**config.mk**
```make
export PLATFORM = asap7
export DESIGN_NAME = glyph_scan_ctrl
export DESIGN_NICKNAME = d
export VERILOG_FILES = /design/src/rtl/glyph_scan_ctrl.sv
export SDC_FILE = /design/constraint.sdc
export NUM_CORES = 1
export LEC_CHECK = 0
export ABC_AREA = 1
export BUFFER_PORTS_ARGS = -buffer_cell BUFx2_ASAP7_75t_R
export CORE_MARGIN = 0.5
export CORE_UTILIZATION = 40
export CORNER = WC
export CTS_BUF_LIST = BUFx16f_ASAP7_75t_R
export DETAILED_ROUTE_END_ITERATION = 7
export PLACE_DENSITY = 0.68
export SLEW_MARGIN = 10
export SYNTH_ARGS = -nofsm -noshare
export SYNTH_HDL_FRONTEND = slang
export SYNTH_SLANG_ARGS = --single-unit
```
**constraint.sdc**
```tcl
# times in ps, capacitances in fF
create_clock -name clock -period 500 [get_ports clock]
set_input_delay 25 -clock clock [delete_from_list [all_inputs] [get_ports clock]]
set_output_delay 25 -clock clock [all_outputs]
set_load 1 [all_outputs]
```
**src/rtl/glyph_scan_ctrl.sv**
```systemverilog
// glyph_scan_ctrl
// Sequencer for the 1-bit digit glyph ROMs. It walks every address of one
// digit ROM and streams each pixel, tagged with its row and column, to the
// display writer over a valid/ready interface. A 2-entry output FIFO absorbs
// the ROM's 1-cycle read latency and any downstream backpressure.
//
// Ports
//   clock      rising-edge clock, shared with the ROMs
//   rst_n      asynchronous active-low reset
//   start      scan request for `digit`, sampled only while idle
//   digit      glyph code to render (0..DIGIT_MAX)
//   abort      cancel the scan in progress (overrides start while idle)
//   rom_sel    ROM mux select, latched from `digit` on an accepted start
//   rom_addr   address to the selected ROM (row*GLYPH_W + col)
//   rom_q      muxed ROM data, valid the cycle after rom_addr is sampled
//   pix_valid  pixel available at the FIFO head
//   pix_ready  consumer accepts the pixel
//   pix_data   pixel value
//   pix_col    pixel column
//   pix_row    pixel row
//   pix_last   final pixel of the glyph
//   busy       scan or drain in progress
//   done       one-cycle pulse when the last pixel has left the block
//   err        one-cycle pulse when a start carries an out-of-range digit
module glyph_scan_ctrl #(
  parameter int  GLYPH_W   = 8,
  parameter int  GLYPH_H   = 16,
  parameter int  ADDR_W    = 7,
  parameter int  DIGIT_MAX = 9,
  localparam int COL_W     = $clog2(GLYPH_W),
  localparam int ROW_W     = $clog2(GLYPH_H)
) (
  input  logic              clock,
  input  logic              rst_n,
  input  logic              start,
  input  logic [3:0]        digit,
  input  logic              abort,
  output logic [3:0]        rom_sel,
  output logic [ADDR_W-1:0] rom_addr,
  input  logic              rom_q,
  output logic              pix_valid,
  input  logic              pix_ready,
  output logic              pix_data,
  output logic [COL_W-1:0]  pix_col,
  output logic [ROW_W-1:0]  pix_row,
  output logic              pix_last,
  output logic              busy,
  output logic              done,
  output logic              err
);

  localparam logic [3:0]        DIGIT_LIM = 4'(DIGIT_MAX);
  localparam logic [ADDR_W-1:0] LAST_ADDR = '1;

  typedef enum logic [1:0] {IDLE, SCAN, DRAIN} state_t;

  function automatic logic is_last(input logic [ADDR_W-1:0] a);
    return a == LAST_ADDR;
  endfunction

  state_t            state, state_nx;
  logic              accept, issue, pop, push;
  logic [1:0]        fifo_cnt;
  logic [1:0]        wr_slot;
  logic [2:0]        occ;

  logic              vld_p1;
  logic [ADDR_W-1:0] addr_p1;
  logic [1:0]        dat_p2;
  logic [ADDR_W-1:0] addr_p2 [2];

  assign pix_valid = (fifo_cnt != 2'd0);
  assign pop       = pix_valid & pix_ready;
  // An abort flushes the FIFO, so the ROM result of an in-flight read is dropped.
  assign push      = vld_p1 & ~abort;
  assign occ       = {1'b0, fifo_cnt} + {2'b00, vld_p1};
  assign wr_slot   = fifo_cnt - {1'b0, pop};

  // State register
  always_ff @(posedge clock or negedge rst_n) begin
    if (!rst_n) state <= IDLE;
    else        state <= state_nx;
  end

  // Next-state logic
  always_comb begin
    state_nx = state;
    case (state)
      IDLE:    if (accept) state_nx = SCAN;
      SCAN: begin
        if (abort)                           state_nx = IDLE;
        else if (issue && is_last(rom_addr)) state_nx = DRAIN;
      end
      DRAIN:   if (abort || done) state_nx = IDLE;
      default: state_nx = IDLE;
    endcase
  end

  // Output / control decode
  always_comb begin
    accept = 1'b0;
    issue  = 1'b0;
    busy   = 1'b0;
    done   = 1'b0;
    err    = 1'b0;
    case (state)
      IDLE: begin
        accept = start && !abort && (digit <= DIGIT_LIM);
        err    = start && !abort && (digit > DIGIT_LIM);
      end
      SCAN: begin
        busy  = 1'b1;
        // Only issue when the result is guaranteed a FIFO slot after this
        // cycle's pop, counting the read already in flight.
        issue = !abort && (occ < (3'd2 + {2'b00, pop}));
      end
      DRAIN: begin
        busy = 1'b1;
        done = !abort && (fifo_cnt == 2'd0) && !vld_p1;
      end
      default: ;
    endcase
  end

  // Stage p0 -> p1: address issue, ROM read in flight
  always_ff @(posedge clock or negedge rst_n) begin
    if (!rst_n) begin
      rom_sel  <= '0;
      rom_addr <= '0;
      vld_p1   <= 1'b0;
      fifo_cnt <= '0;
    end else begin
      vld_p1 <= issue;
      if (accept) begin
        rom_sel  <= digit;
        rom_addr <= '0;
      end else if (issue && !is_last(rom_addr)) begin
        rom_addr <= rom_addr + ADDR_W'(1);
      end
      if (abort) fifo_cnt <= '0;
      else       fifo_cnt <= fifo_cnt + 2'(push) - 2'(pop);
    end
  end

  always_ff @(posedge clock) begin
    if (issue) addr_p1 <= rom_addr;
  end

  // Stage p1 -> p2: ROM data captured into the 2-entry FIFO (entry 0 is the head)
  always_ff @(posedge clock) begin
    if (pop) begin
      dat_p2[0]  <= dat_p2[1];
      addr_p2[0] <= addr_p2[1];
    end
    if (push) begin
      if (wr_slot == 2'd0) begin
        dat_p2[0]  <= rom_q;
        addr_p2[0] <= addr_p1;
      end else begin
        dat_p2[1]  <= rom_q;
        addr_p2[1] <= addr_p1;
      end
    end
  end

  // FIFO storage is not reset; outputs are gated so they read 0 when empty.
  assign pix_data = pix_valid & dat_p2[0];
  assign pix_col  = pix_valid ? addr_p2[0][COL_W-1:0]      : '0;
  assign pix_row  = pix_valid ? addr_p2[0][ADDR_W-1:COL_W] : '0;
  assign pix_last = pix_valid & is_last(addr_p2[0]);

endmodule

```
==> results of run 1 <==
-- sequential cells by signal, summed over array words and instances (netlist names) --
| register | count |
|---|---|
| dat_p2 | 2 |
| addr_p2 | 14 |
| fifo_cnt | 2 |
| rom_sel | 4 |
| addr_p1 | 7 |
| rom_addr | 7 |
| vld_p1 | 1 |
| state | 2 |
-- repair_timing --
item	CTS	global route
hold endpoints to repair	16	0
hold buffers	1	0
setup endpoints to repair	0	0
resized for setup	0	0
-- power by group through the flow --
stage	logic (W)	registers, W	clock network, W
after floorplan	0.0000419	0.0000991	0
after global placement	0.0000527	0.0000998	0
after detailed placement	0.0000530	0.000100	0
after CTS	0.0000534	0.0000986	0.0000859
after global routing	0.0000562	0.0000992	0.0000878
final	0.0000529	0.0000985	0.0000848
-- cells by family (layout without fill, tap and decap cells) --
kind of cell,Yosys count,after routing,share of synthesized area
and+or+nand+nor,93,93,0.3080
buffers and inverters,56,99,0.08994
AOI/OAI and AO/OA,45,45,0.1610
DFF,39,39,0.4236
xor gates and xnor gates,3,3,0.01596
other,1,16,0.001451
-- final timing paths --
check / startpoint / endpoint / slack [ps] / depth (start not counted)
max in group asynchronous: rst_n / rom_sel[2]$_DFFE_PN0P_ / 464 / 2
worst min register to register: dat_p2[1]$_DFFE_PP_ / dat_p2[1]$_DFFE_PP_ / 98 / 2
worst min-delay path: digit[0] / rom_sel[0]$_DFFE_PN0P_ / 3 / 2
worst max-delay path: rom_addr[0]$_DFFE_PN0P_ / rom_addr[1]$_DFFE_PN0P_ / 89 / 6
min in group asynchronous: rst_n / rom_addr[2]$_DFFE_PN0P_ / 6 / 2
worst max register to register: rom_addr[0]$_DFFE_PN0P_ / rom_addr[1]$_DFFE_PN0P_ / 89 / 6
-- area by class of cell --
class	count	area (µm²)
sequential	39	12.77
multi-input combinational	141	14.62
timing repair buffer	40	2.916
inverter	51	2.304
clock buffer	5	1.604
tie	16	0.6998
clock inverter	3	0.2041
tap	64	1.866
fill	405	37.66
-- through the flow --
| step | instances | worst slack, ps | area, µm² | utilization |
|---|---|---|---|---|
| CTS | 359 | 86.43 | 36.99 | 0.4955 |
| floorplan | 252 | 107.5 | 30.81 | - |
| detailed placement | 350 | 86.41 | 35.11 | 0.4703 |
| finish | 359 | 89.21 | 36.99 | 0.4955 |
| global route | 359 | 73.84 | 36.99 | 0.4955 |
| global placement | 350 | 92.75 | 35.11 | 0.4703 |
-- cells in the final DEF, fill, tap and decap left out, drive strengths merged --
master,Yosys,layout
AND2,15,15
AO21,19,19
OAI21,11,11
INV,51,54
DFFASRHQN,16,16
DFFHQN,23,23
AOI21,2,2
NAND2,20,20
OA21,5,5
BUF,5,45
AND3,16,16
NAND3,7,7
NOR2,30,30
AND4,1,1
OR3,1,1
NOR3,3,3
TIEHI,1,16
XOR2,3,3
AO221,8,8
-- worst register-to-register path: stages, from the launching register on --
cell and delay, ps:
DFFASRHQNx1 120, NOR2x2 51, NAND3x1 45, NOR3x1 40
OAI21x1 65, NAND2x1 35, NAND2x2 24
-- metal layers --
layer	routed length (µm)	up-vias	track usage
M2	192	1068	0.1483
M7	0	-	0
M5	11	0	0.01922
M3	209	62	0.1242
M4	27	16	0.01986
M6	0	0	0
M1	-	841	-
==> results.sh, run 1 <==
export IMPL_slew_limit_headroom=0.6425
export IMPL_port_buffers=33
export IMPL_cts_path_max_buffers=2
export IMPL_hpwl_um=354.7
export IMPL_endpoint_kind="flip-flop"
export IMPL_rows=32
export IMPL_async_reset_ff_frac=0.4103
export IMPL_grt_overflow_total=0
export IMPL_syn_cell_area_um2=30.15
export IMPL_p_sw_w=0.00006718
export IMPL_avgSynthCellArea_um2=0.1272
export IMPL_cp_num_buf_inv=0
export IMPL_synth_area_leader_cell="DFFHQNx1"
export IMPL_gp_congestion=0.5173
export IMPL_area_delta_synth_final_pct=22.68
export IMPL_ioPinCount=34
export IMPL_finalSetupViolCount=0
export IMPL_fin_skew_ps=2.885
export IMPL_layout_drive_gt1_share=0.2814
export IMPL_outcome="complete, no violations"
export IMPL_cpPeakStageDelay_ps=120
export IMPL_crit_fanout=6
export IMPL_rsz0062_at_grt="false"
export IMPL_pwr_share_comb=0.224
export IMPL_power_internal_w=0.0001685
export IMPL_synth_area_leaders="DFFHQNx1, DFFASRHQNx1, NOR2x1, INVx1, AO21x1"
export IMPL_power_switching_share=0.2845
export IMPL_worstSetupPathType="reg2reg"
export IMPL_max_freq_ghz=2.434
export IMPL_cts_clk_slew_worst_paths_ps=15
export IMPL_maxCapViolCount=0
export IMPL_report_final_slew_viol_count=0
export IMPL_cts_setup_buffers=0
export IMPL_htreeDepth=2
export IMPL_cp_cell_sequence="NOR2x2 -> NAND3x1 -> NOR3x1 -> OAI21x1 -> NAND2x1 -> NAND2x2"
export IMPL_synth_top_cell_area_share=0.2224
export IMPL_routed_wl_um=440
export IMPL_drt_first_pass_iters=2
export IMPL_grt_pass1_wl_um=756
export IMPL_ys_top_cells_by_count="INVx1, NOR2x1, DFFHQNx1"
export IMPL_finalHoldViolCount=0
export IMPL_total_power_w=0.0002361
export IMPL_avgRoutedWirePerCell_um=1.226
export IMPL_dr_total_vias=1987
export IMPL_totalNegativeSetupSlack_ps=0
export IMPL_leakagePower_nw=438.7
export IMPL_viasPerCell=5.535
export IMPL_chipHeight_um=9.682
export IMPL_track_usage=0.06387
export IMPL_die_w_um=9.682
export IMPL_fp_coreArea_um2=74.65
export IMPL_drtIter0Drc=48
export IMPL_crit_family="simple AND/OR/NAND/NOR gates"
export IMPL_drcViolationCount=0
export IMPL_cp_start_kind="flip-flop"
export IMPL_final_net_count=304
export IMPL_n_antenna_cell=0
export IMPL_synth_cells=237
export IMPL_synthDistinctLibCells=23
export IMPL_clk_latency_ps=55
export IMPL_fin_crit_sh=0.8216
export IMPL_grt_max_degree=18
export IMPL_p_per_area_mw_per_mm2=6383
export IMPL_cts_sinks=39
export IMPL_seq_power_share=0.417
export IMPL_pwr_share_clk=0.359
export IMPL_die_area_um2=93.74
export IMPL_start_util=0.4039
export IMPL_layout_min_cycle_time_ps=410.8
export IMPL_yosysMostFrequentCell="INVx1"
export IMPL_cts_buffers=5
export IMPL_root_buffer="BUFx16f"
export IMPL_cts_tree="done"
export IMPL_synth_seq_area_share=0.4236
export IMPL_worstMarginPinSlew_ps=114.4
export IMPL_whs_ps=3.039
export IMPL_ant_nets=0
export IMPL_worstPathRequired_ps=523
export IMPL_synth_flop_cell="DFFHQNx1"
export IMPL_synth_seq_cells=39
export IMPL_first_global_vias=1819
export IMPL_ir_worst_vdd_uv=2539
export IMPL_hold_path_class="in2reg"
export IMPL_ys_warn_count=1
export IMPL_slowest_stage="DFFASRHQNx1"
export IMPL_worstPathArrival_ps=434
No activity file was read; power rests on OpenSTA's default activity.
==> run 2, diff against run 1 <==
==> constraint.sdc (replaced) <==
# times in ps, capacitances in fF
create_clock -name clock -period 420 [get_ports clock]
set_input_delay 21 -clock clock [delete_from_list [all_inputs] [get_ports clock]]
set_output_delay 21 -clock clock [all_outputs]
set_load 1 [all_outputs]
==> results.sh, run 2 (same netlist as run 1, synthesis figures left out) <==
export IMPL_outcome="complete, no violations"
export IMPL_dr_total_vias=1978
export IMPL_num_fill_cells=409
export IMPL_clk_latency_ps=55
export IMPL_m2_length_um=183
export IMPL_crit_fanout=12
export IMPL_drcViolationCount=0
export IMPL_gp_congestion=0.5120
export IMPL_port_buffers=33
export IMPL_cp_num_buf_inv=2
export IMPL_grt_overflow_total=0
export IMPL_chipHeight_um=9.682
export IMPL_worstSetupPathType="reg2out"
export IMPL_cts_tree="done"
export IMPL_die_area_um2=93.74
export IMPL_drtIter0Drc=31
export IMPL_placedCellCount=358
export IMPL_viasPerCell=5.332
export IMPL_top_regs="addr_p2 (14), addr_p1 (7), rom_addr (7)"
export IMPL_track_usage=0.06736
export IMPL_cp_start_kind="flip-flop"
export IMPL_reg2reg_slack_ps=43
export IMPL_cts_clk_slew_worst_paths_ps=16
export IMPL_largest_reg_flops=14
export IMPL_finalHoldViolCount=0
export IMPL_rsz0062_at_grt="false"
export IMPL_finalSetupViolCount=0
export IMPL_cts_setup_buffers=0
export IMPL_slowest_stage="DFFASRHQNx1"
export IMPL_root_buffer="BUFx16f"
export IMPL_place_area_um2=35.75
export IMPL_cts_sinks=39
export IMPL_layout_drive_gt1_share=0.3094
export IMPL_n_antenna_cell=0
export IMPL_fin_crit_sh=0.9538
export IMPL_maxCapViolCount=0
export IMPL_hold_path_class="in2async"
export IMPL_ant_nets=0
export IMPL_fp_coreArea_um2=74.65
export IMPL_crit_family="simple AND/OR/NAND/NOR gates"
export IMPL_p_per_area_mw_per_mm2=7573
export IMPL_layout_cells_non_filler=371
export IMPL_cp_cell_sequence="NAND2x1 -> BUFx2 -> AND2x2 -> AND4x1 -> BUFx2"
export IMPL_ioPinCount=34
export IMPL_slew_limit_headroom=0.6390
export IMPL_worstPathRequired_ps=399
export IMPL_final_common_cell="BUFx2"
export IMPL_fin_skew_ps=2.854
export IMPL_top_register="addr_p2"
export IMPL_dr_wl_m4_um=33
export IMPL_report_final_slew_viol_count=0
export IMPL_cts_buffers=5
export IMPL_rows=32
export IMPL_avgRoutedWirePerCell_um=1.235
export IMPL_post_route_util=0.5086
export IMPL_ir_worst_vdd_uv=2257
export IMPL_first_global_vias=1890
export IMPL_finish_instance_area_um2=37.97
export IMPL_layout_min_cycle_time_ps=400.6
export IMPL_m3WireLength_um=226
export IMPL_cts_path_max_buffers=2
export IMPL_path_common_cell="BUFx2"
export IMPL_worstPathArrival_ps=380
export IMPL_hpwl_um=369.3
export IMPL_routed_wl_um=458
export IMPL_cpPeakStageDelay_ps=111
export IMPL_grt_pass1_wl_um=775
export IMPL_max_freq_ghz=2.496
export IMPL_leakagePower_nw=459.5
export IMPL_area_delta_synth_final_pct=25.92
export IMPL_totalNegativeSetupSlack_ps=0
export IMPL_endpoint_kind="output pin"
export IMPL_layout_common_cells="BUFx2, INVx1, NOR2x1"
export IMPL_grt_max_degree=17
export IMPL_start_util=0.4039
export IMPL_final_net_count=316
export IMPL_htreeDepth=2
export IMPL_worstMarginPinSlew_ps=115.5
export IMPL_drt_first_pass_iters=2
export IMPL_die_w_um=9.682
[run 2: report_power, final]
| group | leakage, nW | switching [W] | internal, W |
|---|---|---|---|
| Combinational | 327 | 0.0000369 | 0.0000311 |
| Clock | 39.3 | 0.0000370 | 0.0000669 |
| Sequential | 93.1 | 0.00000924 | 0.000106 |
[run 2: final timing paths]
| check | cells past startpoint | to | startpoint |
|---|---|---|---|
| worst max-delay path | 5 | pix_last | fifo_cnt[0]$_DFF_PN0_ |
| worst min-delay path | 2 | rom_addr[6]$_DFFE_PN0P_ | rst_n |
| worst max register to register | 8 | rom_addr[1]$_DFFE_PN0P_ | fifo_cnt[0]$_DFF_PN0_ |
| worst min register to register | 2 | dat_p2[1]$_DFFE_PP_ | dat_p2[1]$_DFFE_PP_ |
| max in group asynchronous | 2 | fifo_cnt[1]$_DFF_PN0_ | rst_n |
| min in group clock | 3 | fifo_cnt[0]$_DFF_PN0_ | abort |
[run 2: per-stage QoR]
step | hold slack [ps] | setup slack, ps | total power, W
finish | 3.082 | 19.42 | 0.0002875
global route | 5.516 | 2.333 | 0.0002967
CTS | 0.2897 | 15.14 | 0.0002887
detailed placement | 44.16 | 43.47 | 0.0001853
global placement | 43.46 | 45.84 | 0.0001844
floorplan | -7.248 | 27.48 | 0.0001678
[run 2: final cells by class]
| type | count | area (µm²) | share of cell area |
|---|---|---|---|
| clock buffers | 5 | 1.604 | 0.04224 |
| clock inverters | 3 | 0.2479 | 0.006528 |
| inverters | 51 | 2.304 | 0.06068 |
| multi-input cells | 141 | 14.62 | 0.3852 |
| flip-flops and latches | 39 | 12.77 | 0.3364 |
| well taps | 64 | 1.866 | 0.04916 |
| tie cells | 16 | 0.6998 | 0.01843 |
| repair buffers | 52 | 3.849 | 0.1014 |
[run 2: routing by layer]
| metal | global-route usage | share of wire | vias up |
|---|---|---|---|
| M5 | 0.02532 | 0.028 | 0 |
| M2 | 0.1445 | 0.40 | 1021 |
| M3 | 0.1353 | 0.49 | 76 |
| M1 | - | - | 865 |
| M4 | 0.02301 | 0.072 | 16 |
| M7 | 0 | 0 | - |
| M6 | 0 | 0 | 0 |
[run 2: what timing repair did]
item,4_1_cts,5_1_grt
hold buffers,3,2
gates resized for setup,0,0
hold endpoints to repair,18,2
